[src/rtl/uart_tx_fifo.sv]
// Transmit byte FIFO in front of the UART transmitter: buffers CPU writes and
// feeds them one at a time through the tx_begin/tx_busy handshake.
module uart_tx_fifo #(
  parameter int AW = 4
) (
  input  logic          clk,
  input  logic          rst_n,
  input  logic          wr_en,
  input  logic [7:0]    wr_data,
  input  logic          flush,
  output logic          full,
  output logic          empty,
  output logic [AW:0]   level,
  output logic          overflow,
  output logic          all_sent,
  output logic [7:0]    tx_data,
  output logic          tx_begin,
  input  logic          tx_busy,
  output logic [1:0]    state_dbg
);

  // Handshake: a byte is offered while tx_begin=1 (state REQ, tx_data held);
  // the transmitter accepts by raising tx_busy, which drops tx_begin on the
  // same edge; the byte is finished once tx_busy returns low.
  typedef enum logic [1:0] {
    S_IDLE = 2'd0,
    S_REQ  = 2'd1,
    S_WAIT = 2'd2
  } state_t;

  localparam int DEPTH_I = 1 << AW;
  localparam logic [AW:0] DEPTH = {1'b1, {AW{1'b0}}};

  logic [7:0]    mem [DEPTH_I];
  logic [AW-1:0] wr_ptr;
  logic [AW-1:0] rd_ptr;
  logic [AW:0]   level_q;
  logic          overflow_q;
  logic [7:0]    tx_data_q;
  logic          tx_begin_q;
  state_t        state;
  state_t        state_next;
  logic          wr_ok;
  logic          pop;

  assign full      = (level_q == DEPTH);
  assign empty     = (level_q == '0);
  assign level     = level_q;
  assign overflow  = overflow_q;
  assign tx_data   = tx_data_q;
  assign tx_begin  = tx_begin_q;
  assign state_dbg = state;
  assign all_sent  = empty && (state == S_IDLE) && !tx_busy;

  // full is taken before any same-cycle pop, so a write into a full FIFO drops.
  assign wr_ok = wr_en && !full && !flush;
  assign pop   = (state == S_IDLE) && !empty && !tx_busy && !flush;

  always_comb begin
    state_next = state;
    case (state)
      S_IDLE: if (pop) state_next = S_REQ;
      S_REQ:  if (tx_busy) state_next = S_WAIT;
      S_WAIT: if (!tx_busy) state_next = S_IDLE;
      default: state_next = S_IDLE;
    endcase
  end

  always_ff @(posedge clk) begin
    if (!rst_n) begin
      state      <= S_IDLE;
      tx_begin_q <= 1'b0;
    end else begin
      state      <= state_next;
      tx_begin_q <= (state_next == S_REQ);
    end
  end

  always_ff @(posedge clk) begin
    if (wr_ok) mem[wr_ptr] <= wr_data;
  end

  always_ff @(posedge clk) begin
    if (!rst_n) begin
      wr_ptr     <= '0;
      rd_ptr     <= '0;
      level_q    <= '0;
      overflow_q <= 1'b0;
      tx_data_q  <= 8'h00;
    end else if (flush) begin
      wr_ptr     <= '0;
      rd_ptr     <= '0;
      level_q    <= '0;
      overflow_q <= 1'b0;
    end else begin
      if (wr_ok) wr_ptr <= wr_ptr + 1'b1;
      if (wr_en && full) overflow_q <= 1'b1;
      if (pop) begin
        tx_data_q <= mem[rd_ptr];
        rd_ptr    <= rd_ptr + 1'b1;
      end
      level_q <= level_q + (AW+1)'(wr_ok) - (AW+1)'(pop);
    end
  end

endmodule

[config.mk]
export PLATFORM = asap7
export DESIGN_NAME = uart_tx_fifo
export DESIGN_NICKNAME = d
export VERILOG_FILES = /design/src/rtl/uart_tx_fifo.sv
export SDC_FILE = /design/constraint.sdc
export NUM_CORES = 1
export LEC_CHECK = 0
export BUFFER_PORTS_ARGS = -buffer_cell BUFx4_ASAP7_75t_R
export CAP_MARGIN = 20
export CORE_MARGIN = 1.5
export CORE_UTILIZATION = 40
export CORNER = BC
export CTS_CLUSTER_SIZE = 25
export DETAILED_ROUTE_END_ITERATION = 7
export PLACE_DENSITY = 0.59
export SLEW_MARGIN = 25
export SYNTH_ARGS = -nofsm -noshare
export SYNTH_HDL_FRONTEND = slang
export SYNTH_SLANG_ARGS = --single-unit
[constraint.sdc]
# times in ps, capacitances in fF
create_clock -name clk -period 568 [get_ports clk]
set_clock_uncertainty 10 [all_clocks]
set_input_delay 56.8 -clock clk [delete_from_list [all_inputs] [get_ports clk]]
set_output_delay 56.8 -clock clk [all_outputs]
set_load 2 [all_outputs]
[asap7_excerpts/config.mk]
# Excerpt of asap7/config.mk
# A value set with ?= is a default, which the design's own settings replace.
export DONT_USE_CELLS          = *x1p*_ASAP7* *xp*_ASAP7*
export DONT_USE_CELLS          += SDF* ICG*
export PLACE_DENSITY ?= 0.60
export MIN_ROUTING_LAYER       ?= M2
export MIN_CLK_ROUTING_LAYER   ?= M4
export MAX_ROUTING_LAYER       ?= M7
[asap7_excerpts/tech.lef]
# Excerpt of asap7/lef/asap7_tech_1x_201209.lef
LAYER M1
  TYPE ROUTING ;
  DIRECTION VERTICAL ;
  PITCH 0.036 ;
  WIDTH 0.018 ;
END M1
LAYER M2
  TYPE ROUTING ;
  DIRECTION HORIZONTAL ;
  WIDTH 0.018 ;
  PITCH 0.045 0.036 ;
END M2
LAYER M3
  TYPE ROUTING ;
  DIRECTION VERTICAL ;
  PITCH 0.036 ;
  WIDTH 0.018 ;
END M3
LAYER M4
  TYPE ROUTING ;
  DIRECTION HORIZONTAL ;
  PITCH 0.048 ;
  WIDTH 0.024 ;
END M4
LAYER M5
  TYPE ROUTING ;
  DIRECTION VERTICAL ;
  PITCH 0.048 ;
  WIDTH 0.024 ;
END M5
LAYER M6
  TYPE ROUTING ;
  DIRECTION HORIZONTAL ;
  PITCH 0.064 ;
  WIDTH 0.032 ;
END M6
LAYER M7
  TYPE ROUTING ;
  DIRECTION VERTICAL ;
  PITCH 0.064 ;
  WIDTH 0.032 ;
  TYPE ROUTING ;
  DIRECTION VERTICAL ;
END M7
# Excerpt of asap7/lef/asap7sc7p5t_28_R_1x_220121a.lef
SITE asap7sc7p5t
  CLASS CORE ;
  SIZE 0.054 BY 0.270 ;
END asap7sc7p5t
[asap7_excerpts/setRC.tcl]
# Excerpt of asap7/setRC.tcl
# Resistance in kohm and capacitance in fF, per um of wire. Final timing uses extracted values instead.
set_layer_rc -layer M2 -resistance 4.62311E-02 -capacitance 1.84542E-01
set_layer_rc -layer M3 -resistance 3.63251E-02 -capacitance 1.53955E-01
set_layer_rc -layer M4 -resistance 2.03083E-02 -capacitance 1.89434E-01
set_layer_rc -layer M5 -resistance 1.93005E-02 -capacitance 1.71593E-01
set_layer_rc -layer M6 -resistance 1.18619E-02 -capacitance 1.76146E-01
set_layer_rc -layer M7 -resistance 1.25311E-02 -capacitance 1.47030E-01
set_wire_rc -signal -resistance 3.23151E-02 -capacitance 1.73323E-01
set_wire_rc -clock -resistance 5.13971E-02 -capacitance 1.44549E-01
[asap7_excerpts/cells.lib]
/* Parts of the Liberty data used for synthesis and timing (excerpt, values as in the source).
   Cells: for some kinds of gate, the type with the most total area after synthesis of run 1. Some
   cells of the worst setup path after layout of run 1 are included. Some of that path's arcs have
   their delay table, with only the index points near the path's slews and loads. Where several
   tables fit an arc's edges, the slowest sets its delay; tables that set no delay on this path are
   left out. The other tables are samples, cut to their first index points. Units and nominal
   conditions, the same in each file, are given once. Everything else is left out. */
/* asap7/lib/NLDM/asap7sc7p5t_AO_RVT_FF_nldm_211120.lib.gz */
library (asap7sc7p5t_AO_RVT_FF_nldm_211120) {
  delay_model : table_lookup;
  capacitive_load_unit (1,ff);
  leakage_power_unit : "1pW";
  time_unit : "1ps";
  voltage_unit : "1V";
  input_threshold_pct_fall : 50;
  input_threshold_pct_rise : 50;
  nom_temperature : 0;
  nom_voltage : 0.77;
  output_threshold_pct_fall : 50;
  output_threshold_pct_rise : 50;
  slew_lower_threshold_pct_fall : 10;
  slew_lower_threshold_pct_rise : 10;
  slew_upper_threshold_pct_fall : 90;
  slew_upper_threshold_pct_rise : 90;
  operating_conditions (PVT_0P77V_0C) {
    process : 1;
    temperature : 0;
    voltage : 0.77;
  }
  power_lut_template (power_template_7x7_x1) {
    variable_1 : input_transition_time;
    variable_2 : total_output_net_capacitance;
  }
  cell (AO21x1_ASAP7_75t_R) {
    area : 0.08748;
    leakage_power () {
      value : 82.0151;
    }
    pin (Y) {
      direction : output;
      function : "(A1 * A2) + (B)";
      max_capacitance : 46.08;
      internal_power () {
        related_pin : "B";
        when : "(!A1 * !A2)";
        rise_power (power_template_7x7_x1) {
          index_1 ("5, 10");
          index_2 ("0.72, 1.44");
          values ( \
            "0.124563, 0.130423", \
            "0.118582, 0.123404" \
          );
        }
      }
    }
    pin (A1) {
      direction : input;
      capacitance : 0.620008;
    }
    pin (A2) {
      direction : input;
      capacitance : 0.634173;
    }
    pin (B) {
      direction : input;
      capacitance : 0.634463;
    }
  }
}
/* asap7/lib/NLDM/asap7sc7p5t_INVBUF_RVT_FF_nldm_220122.lib.gz */
library (asap7sc7p5t_INVBUF_RVT_FF_nldm_211120) {
  lu_table_template (delay_template_7x7_x1) {
    variable_1 : input_net_transition;
    variable_2 : total_output_net_capacitance;
  }
  cell (INVx1_ASAP7_75t_R) {
    area : 0.04374;
    pin (Y) {
      direction : output;
      function : "!A";
      max_capacitance : 46.08;
      timing () {
        related_pin : "A";
        timing_sense : negative_unate;
        timing_type : combinational;
        cell_fall (delay_template_7x7_x1) {
          index_1 ("40, 80, 160");
          index_2 ("0.72, 1.44");
          values ( \
            "9.35102, 13.0167", \
            "11.6061, 16.525", \
            "14.0438, 20.6049" \
          );
        }
      }
    }
    pin (A) {
      direction : input;
      capacitance : 0.683716;
    }
  }
}
/* asap7/lib/NLDM/asap7sc7p5t_SIMPLE_RVT_FF_nldm_211120.lib.gz */
library (asap7sc7p5t_SIMPLE_RVT_FF_nldm_250407) {
  lu_table_template (delay_template_7x7) {
    variable_1 : input_net_transition;
    variable_2 : total_output_net_capacitance;
  }
  cell (AND2x2_ASAP7_75t_R) {
    area : 0.08748;
    cell_leakage_power : 91.3895;
    leakage_power () {
      value : 91.3895;
    }
    pin (Y) {
      direction : output;
      function : "(A * B)";
      max_capacitance : 92.16;
    }
    pin (A) {
      direction : input;
      capacitance : 0.565527;
    }
    pin (B) {
      direction : input;
      capacitance : 0.577011;
    }
  }
  cell (AND5x1_ASAP7_75t_R) {
    area : 0.11664;
    pin (Y) {
      direction : output;
      function : "(A * B * C * D * E)";
      max_capacitance : 368.64;
      timing () {
        related_pin : "B";
        timing_sense : positive_unate;
        timing_type : combinational;
        cell_rise (delay_template_7x7) {
          index_1 ("20, 40, 80");
          index_2 ("5.76, 11.52");
          values ( \
            "43.4719, 59.4063", \
            "47.1312, 63.1326", \
            "52.1567, 68.4345" \
          );
        }
      }
    }
    pin (A) {
      direction : input;
      capacitance : 0.565781;
    }
    pin (B) {
      direction : input;
      capacitance : 0.521039;
    }
    pin (C) {
      direction : input;
      capacitance : 0.519626;
    }
    pin (D) {
      direction : input;
      capacitance : 0.519304;
    }
    pin (E) {
      direction : input;
      capacitance : 0.560405;
    }
  }
  cell (FAx1_ASAP7_75t_R) {
    area : 0.20412;
    pin (CON) {
      direction : output;
      function : "(!A * !B) + (!A * !CI) + (!B * !CI)";
      max_capacitance : 46.08;
      timing () {
        related_pin : "B";
        timing_sense : negative_unate;
        timing_type : combinational;
        when : "(!A * CI)";
        cell_rise (delay_template_7x7) {
          index_1 ("20, 40");
          index_2 ("1.44, 2.88, 5.76");
          values ( \
            "23.1567, 30.7468, 45.6211", \
            "29.095, 36.9912, 51.918" \
          );
        }
      }
    }
    pin (SN) {
      direction : output;
      function : "(A * B * !CI) + (A * !B * CI) + (!A * B * CI) + (!A * !B * !CI)";
      max_capacitance : 46.08;
    }
    pin (A) {
      direction : input;
      capacitance : 2.04328;
    }
    pin (B) {
      direction : input;
      capacitance : 2.24198;
    }
    pin (CI) {
      direction : input;
      capacitance : 1.65129;
    }
  }
  cell (NAND2x1_ASAP7_75t_R) {
    area : 0.08748;
    cell_leakage_power : 73.0228;
    leakage_power () {
      value : 73.0228;
    }
    pin (Y) {
      direction : output;
      function : "(!A) + (!B)";
      max_capacitance : 46.08;
    }
    pin (A) {
      direction : input;
      capacitance : 1.07898;
    }
    pin (B) {
      direction : input;
      capacitance : 1.08055;
    }
  }
  cell (NOR2x1_ASAP7_75t_R) {
    area : 0.08748;
    cell_leakage_power : 45.8729;
    leakage_power () {
      value : 45.8729;
    }
    pin (Y) {
      direction : output;
      function : "(!A * !B)";
      max_capacitance : 46.08;
      timing () {
        related_pin : "A";
        timing_sense : negative_unate;
        timing_type : combinational;
        cell_fall (delay_template_7x7) {
          index_1 ("80, 160");
          index_2 ("1.44, 2.88");
          values ( \
            "21.9238, 28.4973", \
            "28.8276, 37.3514" \
          );
        }
      }
    }
    pin (A) {
      direction : input;
      capacitance : 1.08944;
    }
    pin (B) {
      direction : input;
      capacitance : 1.10419;
    }
  }
  cell (OR3x1_ASAP7_75t_R) {
    area : 0.08748;
    pin (Y) {
      direction : output;
      function : "(A) + (B) + (C)";
      max_capacitance : 46.08;
      timing () {
        related_pin : "C";
        timing_sense : positive_unate;
        timing_type : combinational;
        cell_fall (delay_template_7x7) {
          index_1 ("10, 20");
          index_2 ("0.72, 1.44");
          values ( \
            "20.6325, 23.1986", \
            "22.3352, 24.8895" \
          );
        }
      }
    }
    pin (A) {
      direction : input;
      capacitance : 0.653695;
    }
    pin (B) {
      direction : input;
      capacitance : 0.613187;
    }
    pin (C) {
      direction : input;
      capacitance : 0.646268;
    }
  }
  cell (XNOR2x2_ASAP7_75t_R) {
    area : 0.16038;
    pin (Y) {
      direction : output;
      function : "(A * B) + (!A * !B)";
      max_capacitance : 92.16;
      timing () {
        related_pin : "B";
        timing_sense : non_unate;
        timing_type : combinational;
        cell_rise (delay_template_7x7) {
          index_1 ("5, 10");
          index_2 ("1.44, 2.88");
          values ( \
            "20.2804, 22.5535", \
            "21.748, 24.0141" \
          );
        }
      }
    }
    pin (A) {
      direction : input;
      capacitance : 1.08224;
    }
    pin (B) {
      direction : input;
      capacitance : 1.01434;
    }
  }
}
/* asap7/lib/NLDM/asap7sc7p5t_SEQ_RVT_FF_nldm_220123.lib */
library (asap7sc7p5t_SEQ_RVT_FF_nldm_220123) {
  power_lut_template (passive_power_template_7x1) {
    variable_1 : input_transition_time;
  }
  cell (DFFHQNx1_ASAP7_75t_R) {
    area : 0.2916;
    leakage_power () {
      value : 150.698;
    }
    pin (QN) {
      direction : output;
      function : "IQN";
      max_capacitance : 46.08;
    }
    pin (CLK) {
      direction : input;
      capacitance : 0.52201;
      internal_power () {
        when : "(!D * !QN)";
        fall_power (passive_power_template_7x1) {
          index_1 ("5, 10, 20");
          values ( \
            "0.729938, 0.724046, 0.718802" \
          );
        }
      }
    }
    pin (D) {
      direction : input;
      capacitance : 0.62135;
    }
    ff (IQN,IQNN) {
      clocked_on : "CLK";
      next_state : "!D";
    }
  }
}
### Use of the excerpt's cells after synthesis of run 1

Cells by type:

| cell | number | area (um2) |
|---|---|---|
| DFFHQNx1 | 152 | 44.323 |
| AO21x1 | 119 | 10.410 |
| NOR2x1 | 98 | 8.573 |
| NAND2x1 | 74 | 6.474 |
| AND2x2 | 45 | 3.937 |
| INVx1 | 60 | 2.624 |
| OR3x1 | 23 | 2.012 |
| XNOR2x2 | 8 | 1.283 |
| FAx1 | 1 | 0.204 |
| AND5x1 | 1 | 0.117 |
| other types (20) | 220 | 24.480 |
| all cells | 801 | 104.437 |

### Cell delays on the worst setup path of the routed design of run 1

Loads are pin plus wire capacitance. Wire resistance can move a delay away from a plain table lookup.

| launch | value |
|---|---|
| kind | register to register |
| clock arrival at the launching flip-flop | 62.7 ps |

Arcs:

| cell | pins | edges | input wire delay (ps) | input transition (ps) | output load (fF) | cell delay (ps) |
|---|---|---|---|---|---|---|
| DFFHQNx1 | CLK to QN | rise to rise | 0.0 | 12.6 | 4.38 | 49.4 |
| AND5x1 | B to Y | rise to rise | 0.3 | 35.5 | 2.87 | 38.2 |
| OR5x1 | E to Y | rise to rise | 0.4 | 24.9 | 22.42 | 76.1 |
| NOR2x1 | A to Y | rise to fall | 1.3 | 144.3 | 2.33 | 32.5 |
| FAx1 | B to CON | fall to rise | 0.2 | 39.1 | 3.38 | 39.2 |
| INVx1 | A to Y | rise to fall | 0.2 | 56.0 | 1.44 | 14.4 |
| OR3x1 | C to Y | fall to fall | 0.1 | 18.6 | 0.77 | 22.2 |
| AND2x2 | B to Y | fall to fall | 0.1 | 9.3 | 1.00 | 14.6 |
| XNOR2x2 | B to Y | fall to rise | 0.1 | 6.1 | 0.86 | 19.7 |
| AND2x2 | B to Y | rise to rise | 0.1 | 7.3 | 0.67 | 13.9 |

| at the end point | value |
|---|---|
| arrival | 385.5 ps |
| required time | 611.3 ps |
| slack | 225.7 ps |

==> metrics.log, run 1 <==
[metrics] arrival time reported for the critical path endpoint: roughly 390 ps
[metrics] worst endpoint required time: a little over 600 ps
[metrics] drt first pass iters: 4
[metrics] part of the total power dissipated in combinational logic: under 10%
[metrics] cts repair resizes: 0
[metrics] number of endpoints with negative hold slack in the final report: 0
[metrics] number of hold buffers added after cts: 0
[metrics] top-level I/O count: 33
[metrics] Mean Syn Cell Area: about 0.13 um2
[metrics] drt total wl: just under 2 mm
[metrics] Setup Viol. Count Final: 0
[metrics] Cell Area, Synth: 104.4 um2
[metrics] vias in the first global route: about 6000
[metrics] Post-CTS Setup Bufs: 0
[metrics] share of the synthesized area in the top cell type: 42.44%
[metrics] CTS tree: built
[metrics] TritonCTS sink count: approximately 150
[metrics] total power: about 0.00095 W
[metrics] number of maximum-capacitance violations: 0
[metrics] number of instances in the synthesized netlist: between 800 and 900
[metrics] Initial DRC Count: 115
[metrics] compound-cell area share of the yosys netlist: 22.70%
[metrics] worst hold-check path type: in -> reg
[metrics] number of buffers added by the clock tree synthesis step: 17
[metrics] post-place setup slack: about 220 ps
[metrics] Setup Crit Path Kind: reg -> reg
[metrics] Placement Cell Area: about 100 um2
[metrics] Hold Worst Slack: 5.931 ps
[metrics] Cell Int Power: 0.0007422 W
[metrics] Seq cells post-synth: ~150
[metrics] Post-Layout Inst Area: about 110 um2
[metrics] distinct cell type count after synthesis: 30
[metrics] Total Nets Final: between 700 and 800
[metrics] number of max-slew violations in the final report: 0
[metrics] final weighted congestion in routability-driven placement: around 0.57
[metrics] level count of the clock H-tree: 4
[metrics] final global-route overflow total: 0
[metrics] proportion of layout cells with a drive suffix above 1: 24.75%
[metrics] CTS Root Cell: BUFx4
[metrics] power density over cell area: 8636 nW/um2
[metrics] number of fillers in the final layout: roughly 1200
[metrics] DIE AREA: about 370 um2
[metrics] GRT Resource Usage Total: ~6.5%
[metrics] largest family of logic cells by synthesized area: simple AND/OR/NAND/NOR gates
[metrics] routed length per placed instance: between 2 and 2.5 um
[metrics] synthesized-area fraction occupied by xor and xnor cells: around 1.5%
[metrics] fraction of the mapped netlist area in adder cells: 0.1954%
[metrics] cell taking the most area after synthesis: DFFHQNx1
[metrics] Reg clk slew, reported paths: 13 ps
[metrics] total core area: roughly 260 um2
[metrics] post-DR vias/cell: slightly above 7
[metrics] wire length on M3: roughly 960 um
[metrics] uppermost routed layer: M5
[metrics] total negative slack for setup checks: 0 ps
[metrics] diodes inserted: 0
[metrics] M2 Wirelength: approximately 900 um
[metrics] Lkg Pwr: around 71 nW
[metrics] Skew-Pair Late Insertion Delay: between 60 and 70 ps
[metrics] Peak supply drop: between 0.002 and 0.003 V
[metrics] wire length of the first global-routing pass: ~3 mm
[metrics] run status: complete, no violations
[metrics] smallest setup slack after layout: 225.7 ps
[metrics] power share of the sequential group: a little under half
[metrics] sequential cell area fraction in the yosys report: a little over two fifths
[metrics] setup repair after global routing missed its margin: false
[metrics] relative slew slack: between 30% and 40%
[metrics] total vias in the final route: 6551
[metrics] Clk pwr share: 43.1%
[metrics] number of antenna-violating nets in the routed design: 0
[metrics] achievable clock frequency: 2.922 GHz
[metrics] Tmin final: ~340 ps
[metrics] worst-margin pin slew: between 150 and 200 ps
[metrics] largest cells by area after synthesis: DFFHQNx1 42%, AO21x1 10%, NOR2x1 8.2%
[metrics] switch share: between 20 and 25%
[metrics] net count of the mapped netlist: just over 800
[metrics] Placement Rows: slightly below 60
[metrics] x dimension of the die: approximately 19 um
[metrics] number of DRC violations after detailed routing: 0
[metrics] simple-gate share of the synthesized area: approximately 24%
[metrics] port bufs: 32
[metrics] Area Growth Syn to Fin: 5.360%
[metrics] CP Capture Type: flip-flop
[metrics] M4 routed WL: 113 um
[metrics] top fanout value on the critical path: 22
[metrics] net switching power of the design: around 0.00021 W
[metrics] Startpoint Class: flip-flop
[metrics] height of the chip: between 15 and 20 um
[metrics] count of warnings emitted by yosys: 1
[metrics] Bufs on Longest Clock Path: 2
[metrics] pin count of the biggest net entering global routing: between 70 and 80
[metrics] half-perimeter wire length after placement: approximately 1.3 mm
[metrics] starting utilization of the core area: around two fifths
[metrics] final worst path period share: about 60%
state kept, by name, summed over array words and instances, names as in the netlist:
name,flops
mem,128
tx_data,8
level,5
rd_ptr,4
wr_ptr,4
state_dbg,2
overflow,1
metrics by stage:
step,util [%],cells
2_1_floorplan,-,801
3_3_place_gp,40.63,883
3_5_place_dp,40.63,883
4_1_cts,42.75,913
5_1_grt,42.78,914
6_report,42.78,914
final timing paths:
kind,depth (start not counted),from,to,slack (ps)
worst max-delay path,9,level[0]$_SDFF_PP0_,level[3]$_SDFF_PP0_,226
worst min-delay path,2,rst_n,tx_data[7]$_SDFFE_PN0P_,6
worst max register to register,9,level[0]$_SDFF_PP0_,level[3]$_SDFF_PP0_,226
worst min register to register,2,mem[11][7]$_DFFE_PP_,mem[11][7]$_DFFE_PP_,35
power groups by stage:
stage	sequential, W	clock [W]	combinational (W)
2_1_floorplan	0.000464	0	0.0000764
3_3_place_gp	0.000466	0	0.0000866
3_5_place_dp	0.000466	0	0.0000873
4_1_cts	0.000454	0.000413	0.0000878
5_1_grt	0.000454	0.000426	0.0000916
6_report	0.000453	0.000409	0.0000875
cells in the final DEF (no fill, tap or decap), types with 23 or more instances in the layout:
| cell type | Yosys | final |
|---|---|---|
| OA211x2 | 32 | 32 |
| OR3x1 | 23 | 23 |
| DFFHQNx1 | 152 | 151 |
| OA21x2 | 32 | 32 |
| NAND2x1 | 74 | 74 |
| NOR2x1 | 98 | 98 |
| BUFx4 | 0 | 33 |
| INVx1 | 60 | 60 |
| AO21x1 | 119 | 119 |
| AND2x2 | 45 | 45 |
| AND3x1 | 25 | 25 |
synthesized netlist by cell type, drive strengths merged:
cell type	instances
DFFHQN	152
AO21	131
NOR2	98
NAND2	74
BUF	69
INV	61
AND2	45
OA211	32
OA21	32
AND3	25
OR3	23
AOI221	16
AND4	10
XNOR2	9
AO221	8
OR4	7
AOI21	2
OAI21	2
AND5	1
AOI211	1
FA	1
OR5	1
XOR2	1
cells by family (layout without fill, tap and decap cells):
| family | Yosys count | after routing |
|---|---|---|
| flops | 152 | 152 |
| buf+inv | 130 | 125 |
| compound gates | 224 | 224 |
| fa+ha+maj | 1 | 1 |
| simple gates | 284 | 284 |
| xor+xnor | 10 | 10 |
layer usage:
metal  vias up  track usage (%)
M7           -                0
M6           0                0
M5           0            1.124
M4          30            2.036
M3         252            13.06
M2        3629            15.14
M1        2640                -
worst max-delay path, stage by stage, from the launching register on:
cell	delay (ps)
DFFHQNx1	49
AND5x1	38
OR5x1	76
NOR2x1	32
FAx1	39
INVx1	14
OR3x1	22
AND2x2	15
XNOR2x2	20
AND2x2	14
area by class of cell:
cell class	instances	area, um2	area share [%]
Clock buffer	26	5.161	4.691
Clock inverter	4	0.2916	0.2650
Inverter	61	2.683	2.438
Multi-Input combinational cell	519	50.69	46.07
Sequential cell	152	44.34	40.29
Tap cell	118	3.441	3.127
Timing Repair Buffer	34	3.426	3.114
Note: power is estimated with default switching activity, not from simulation.
==> run 2, diff against run 1 <==
clock period = 350 ps   (was 568 ps; I/O delays follow)
==> metrics.log, run 2 (synthesis results as in run 1) <==
[metrics] height of the chip: about 19 um
[metrics] register area: approximately 44 um2
[metrics] Area Growth Syn to Fin: 8.920%
[metrics] relative slew slack: ~43%
[metrics] net switching power of the design: between 0.0003 and 0.0004 W
[metrics] Tmin final: between 300 and 400 ps
[metrics] final worst path period share: 87.71%
[metrics] x dimension of the die: roughly 19 um
[metrics] GRT Resource Usage Total: ~6.6%
[metrics] Cell Int Power: approximately 0.0013 W
[metrics] power share of the sequential group: a little over two fifths
[metrics] Initial DRC Count: ~140
[metrics] total vias in the final route: roughly 6600
[metrics] Multi-input gate area: about 51 um2
[metrics] final weighted congestion in routability-driven placement: 0.5427
[metrics] Clk pwr share: 47.2%
[metrics] part of the total power dissipated in combinational logic: 8.8%
[metrics] total negative slack for setup checks: 0 ps
[metrics] cell with the largest stage delay on the worst path: DFFHQNx1
[metrics] number of endpoints with negative hold slack in the final report: 0
[metrics] cell chain of the critical path: AND4x2 -> AO21x1 -> XNOR2x2 -> OR3x1 -> FAx1 -> INVx1 -> OR3x1 -> AND2x2 -> XNOR2x2 -> AND2x2
[metrics] worst endpoint required time: ~400 ps
[metrics] Setup Viol. Count Final: 0
[metrics] Placement Rows: 59
[metrics] CP Capture Type: flip-flop
[metrics] top-level I/O count: 33
[metrics] Startpoint Class: flip-flop
[metrics] power density over cell area: about 15000 nW/um2
[metrics] TritonCTS sink count: roughly 150
[metrics] Skew-Pair Late Insertion Delay: 65 ps
[metrics] flip-flop count of the largest register, all copies and words added: between 100 and 150
[metrics] Lkg Pwr: around 74 nW
[metrics] number of antenna-violating nets in the routed design: 0
[metrics] routed length per placed instance: roughly 2.1 um
[metrics] Setup Crit Path Kind: reg -> reg
[metrics] post-DR vias/cell: 7.019
[metrics] number of maximum-capacitance violations: 0
[metrics] level count of the clock H-tree: 4
[metrics] worst hold-check path type: in -> reg
[metrics] r2r worst-path depth: 10
[metrics] top fanout value on the critical path: 7
[metrics] register bank with the most flops: mem
[metrics] Peak supply drop: roughly 0.0048 V
[metrics] setup repair after global routing missed its margin: false
[metrics] commonest non-fill, non-tap cell in the layout: DFFHQNx1
[metrics] achievable clock frequency: between 3 and 4 GHz
[metrics] vias in the first global route: 6035
[metrics] wire length of the first global-routing pass: around 3.1 mm
[metrics] run status: complete, no violations
[metrics] Reg clk slew, reported paths: approximately 15 ps
[metrics] Total Nets Final: ~820
[metrics] number of DRC violations after detailed routing: 0
[metrics] number of max-slew violations in the final report: 0
[metrics] drt first pass iters: 3
[metrics] CTS tree: built
[metrics] worst-margin pin slew: roughly 180 ps
[metrics] Bufs on Longest Clock Path: 2
[metrics] number of buffers added by the clock tree synthesis step: 17
[metrics] half-perimeter wire length after placement: between 1 and 1.5 mm
[metrics] arrival time reported for the critical path endpoint: between 300 and 400 ps
[metrics] diodes inserted: 0
[metrics] worst hold path cell count: 3
[metrics] proportion of layout cells with a drive suffix above 1: a little over a quarter
[metrics] number of fillers in the final layout: between 1000 and 1500
[metrics] drt total wl: slightly below 2 mm
[metrics] largest stage delay on the critical path: between 50 and 60 ps
[metrics] final std cells w/o fill: 938
[metrics] final global-route overflow total: 0
[metrics] cell total after placement: around 890
[metrics] switch share: a little under a quarter
[metrics] starting utilization of the core area: 40.60%
[metrics] CTS Root Cell: BUFx4
[metrics] DIE AREA: between 300 and 400 um2
[metrics] commonest cells after routing, fill and taps aside: 151 x DFFHQNx1, 119 x AO21x1, 98 x NOR2x1, 74 x NAND2x1, 60 x INVx1
[metrics] port bufs: 32
[metrics] total core area: 257.2 um2
[metrics] pin count of the biggest net entering global routing: 100
==> run 2: path summary, 6_finish.rpt <==
kind,start,slack [ps],to
worst max-delay path,level[0]$_SDFF_PP0_,43,level[3]$_SDFF_PP0_
worst min-delay path,wr_data[3],2,mem[0][3]$_DFFE_PP_
worst max register to register,level[0]$_SDFF_PP0_,43,level[3]$_SDFF_PP0_
worst min register to register,mem[11][3]$_DFFE_PP_,35,mem[11][3]$_DFFE_PP_
==> run 2: final cells by class <==
type                       count  area share [%]
clock buffer                  23           4.986
clock inverter                 9           1.577
inverter                      61           2.358
multi-input combinational    519           44.57
sequential                   152           38.98
tap                          118           3.025
timing repair buffer          56           4.512
==> run 2: critical path, delay by kind of cell, from the launching register on <==
family                     cells  cell delay, ps
DFF                            1              50
adders and majority gates      1              31
buffers and inverters          1              14
xor gates and xnor gates       2              51
AOI/OAI and AO/OA              1              30
and+or+nand+nor                5             113
==> run 2: layer usage <==
layer | up-vias | GRT usage [%] | wire length [um]
M4 | 31 | 1.697 | 109
M2 | 3617 | 15.98 | 894
M1 | 2685 | - | -
M3 | 251 | 12.89 | 946
M6 | 0 | 0 | 0
M7 | - | 0 | 0
M5 | 0 | 1.495 | 31
==> run 2: power groups by stage <==
stage / Sequential [W] / Combinational, W / Clock, W
after detailed placement: 0.000756 / 0.000143 / 0
final: 0.000734 / 0.000147 / 0.000789
after floorplan: 0.000753 / 0.000124 / 0
after global routing: 0.000736 / 0.000154 / 0.000815
after global placement: 0.000755 / 0.000142 / 0
after CTS: 0.000735 / 0.000147 / 0.000795
==> run 2: through the flow <==
step	hold slack, ps	worst slack [ps]	total power (W)	instance area, um2	util, %
floorplan	24.46	51.16	0.0008767	104.4	-
global placement	34.87	42.74	0.0008968	104.8	40.76
detailed placement	34.80	39.61	0.0008984	104.8	40.76
CTS	0.04934	44.42	0.001676	113.5	44.11
global route	0.06950	33.97	0.001705	113.8	44.23
finish	1.879	43.00	0.001670	113.8	44.23
==> run 2: repair_timing <==
item,CTS,global route
resized for setup,0,0
hold buffers,16,4
endpoints found under the hold margin,141,4
setup buffers,0,0
==> run 3, diff against run 2 <==
PLACE_DENSITY = not set   (was 0.59)
==> metrics.log, run 3 (synthesis results as in run 1) <==
[metrics] level count of the clock H-tree: 4
[metrics] Area Growth Syn to Fin: 7.832%
[metrics] final worst path period share: 87.78%
[metrics] cts repair resizes: 0
[metrics] starting utilization of the core area: 40.60%
[metrics] Peak supply drop: between 0.005 and 0.006 V
[metrics] power density over cell area: 14720 nW/um2
[metrics] CP Capture Type: flip-flop
[metrics] post-DR vias/cell: roughly 7.0
[metrics] total negative slack for setup checks: 0 ps
[metrics] height of the chip: between 15 and 20 um
[metrics] half-perimeter wire length after placement: 1.238 mm
[metrics] number of buffers added by the clock tree synthesis step: 17
[metrics] setup repair after global routing missed its margin: false
[metrics] diodes inserted: 0
[metrics] drt first pass iters: 3
[metrics] register bank with the most flops: mem
[metrics] commonest cells after routing, fill and taps aside: 151 x DFFHQNx1, 119 x AO21x1, 98 x NOR2x1, 74 x NAND2x1, 60 x INVx1
[metrics] final weighted congestion in routability-driven placement: around 0.54
[metrics] worst-margin pin slew: around 170 ps
[metrics] worst hold-check path type: in -> reg
[metrics] total power: between 0.0015 and 0.002 W
[metrics] Total Nets Final: between 800 and 900
[metrics] number of hold buffers added after cts: 16
[metrics] source of the worst hold timing path: wr_data[2]
[metrics] Setup Crit Path Kind: reg -> reg
[metrics] total vias in the final route: between 6000 and 7000
[metrics] port bufs: 32
[metrics] Post-CTS Setup Bufs: 0
[metrics] proportion of layout cells with a drive suffix above 1: a little over a quarter
[metrics] Tmin final: approximately 310 ps
[metrics] x dimension of the die: around 19 um
[metrics] commonest non-fill, non-tap cell in the layout: DFFHQNx1
[metrics] CTS Root Cell: BUFx4
[metrics] Bufs on Longest Clock Path: 2
[metrics] Reg clk slew, reported paths: 14 ps
[metrics] achievable clock frequency: between 3 and 4 GHz
[metrics] final global-route overflow total: 0
[metrics] Setup Viol. Count Final: 0
[metrics] number of antenna-violating nets in the routed design: 0
[metrics] number of maximum-capacitance violations: 0
[metrics] Placement Rows: 59
[metrics] CP startpoint: level[2]$_SDFF_PP0_
[metrics] wire length of the first global-routing pass: about 3.0 mm
[metrics] flip-flop count of the largest register, all copies and words added: 128
[metrics] worst endpoint required time: ~400 ps
[metrics] DIE AREA: approximately 370 um2
[metrics] run status: complete, no violations
[metrics] Startpoint Class: flip-flop
[metrics] total core area: about 260 um2
[metrics] CTS tree: built
[metrics] number of endpoints with negative hold slack in the final report: 0
[metrics] relative slew slack: between 40 and 50%
[metrics] routed length per placed instance: between 2 and 2.5 um
[metrics] GRT Resource Usage Total: between 6 and 7%
[metrics] top fanout value on the critical path: 7
[metrics] vias in the first global route: between 5000 and 6000
[metrics] pin count of the biggest net entering global routing: 100
[metrics] Lkg Pwr: about 74 nW
[metrics] number of max-slew violations in the final report: 0
[metrics] Skew-Pair Late Insertion Delay: 65 ps
[metrics] arrival time reported for the critical path endpoint: around 350 ps
[metrics] TritonCTS sink count: 152
[metrics] drt total wl: a little under 2 mm
[metrics] critical register-to-register path startpoint: level[2]$_SDFF_PP0_
[metrics] number of DRC violations after detailed routing: 0
[metrics] Initial DRC Count: between 150 and 200
[metrics] top-level I/O count: 33
-- run 3: path summary, 6_finish.rpt --
check	end	slack [ps]	depth (start not counted)
max	level[3]$_SDFF_PP0_	43	10
min	mem[12][2]$_DFFE_PP_	3	3
max reg2reg	level[3]$_SDFF_PP0_	43	10
min reg2reg	mem[15][1]$_DFFE_PP_	35	2
-- run 3: final cells by class --
class                           instances  area (um2)
Multi-Input combinational cell        519       50.69
Clock buffer                           27       6.167
Tap cell                              118       3.441
Sequential cell                       152       44.34
Inverter                               61       2.683
Timing Repair Buffer                   53       4.928
Fill cell                            1268       144.6
Clock inverter                          4      0.3645
-- run 3: per-layer routing --
layer  part of all wire, %  wire length, um  vias to the layer above  track usage (%)
M2                      46              896                     3641            15.97
M6                       0                0                        0                0
M5                     1.7               33                        0            1.484
M7                       0                0                        -                0
M1                       -                -                     2679                -
M4                     4.9               96                       30            1.654
M3                      47              916                      224            12.40
-- run 3: where the power goes --
part / switching (W) / internal [W] / total (W) / leakage, nW
Combinational: 0.0000590 / 0.0000860 / 0.000145 / 46.6
Sequential: 0.0000267 / 0.000707 / 0.000734 / 20.7
Clock: 0.000271 / 0.000507 / 0.000778 / 6.26
Total: 0.000357 / 0.00130 / 0.00166 / 73.5
-- run 3: stage by stage --
stage	util [%]	hold WS (ps)	std cells	setup slack, ps	instance area (um2)
global placement	40.79	35.00	887	42.43	104.9
CTS	43.78	1.643	934	43.62	112.6
global route	43.78	0.7001	934	37.08	112.6
finish	43.78	2.722	934	42.78	112.6
detailed placement	40.79	34.81	887	37.84	104.9
floorplan	-	24.46	801	51.16	104.4
-- run 3: critical path, cell delays in order (launching register included) --
cell	delay, ps
DFFHQNx1	50
AND4x2	35
AO21x1	30
XNOR2x2	31
OR3x1	26
FAx1	32
INVx1	15
OR3x1	22
AND2x2	14
XNOR2x2	19
AND2x2	14
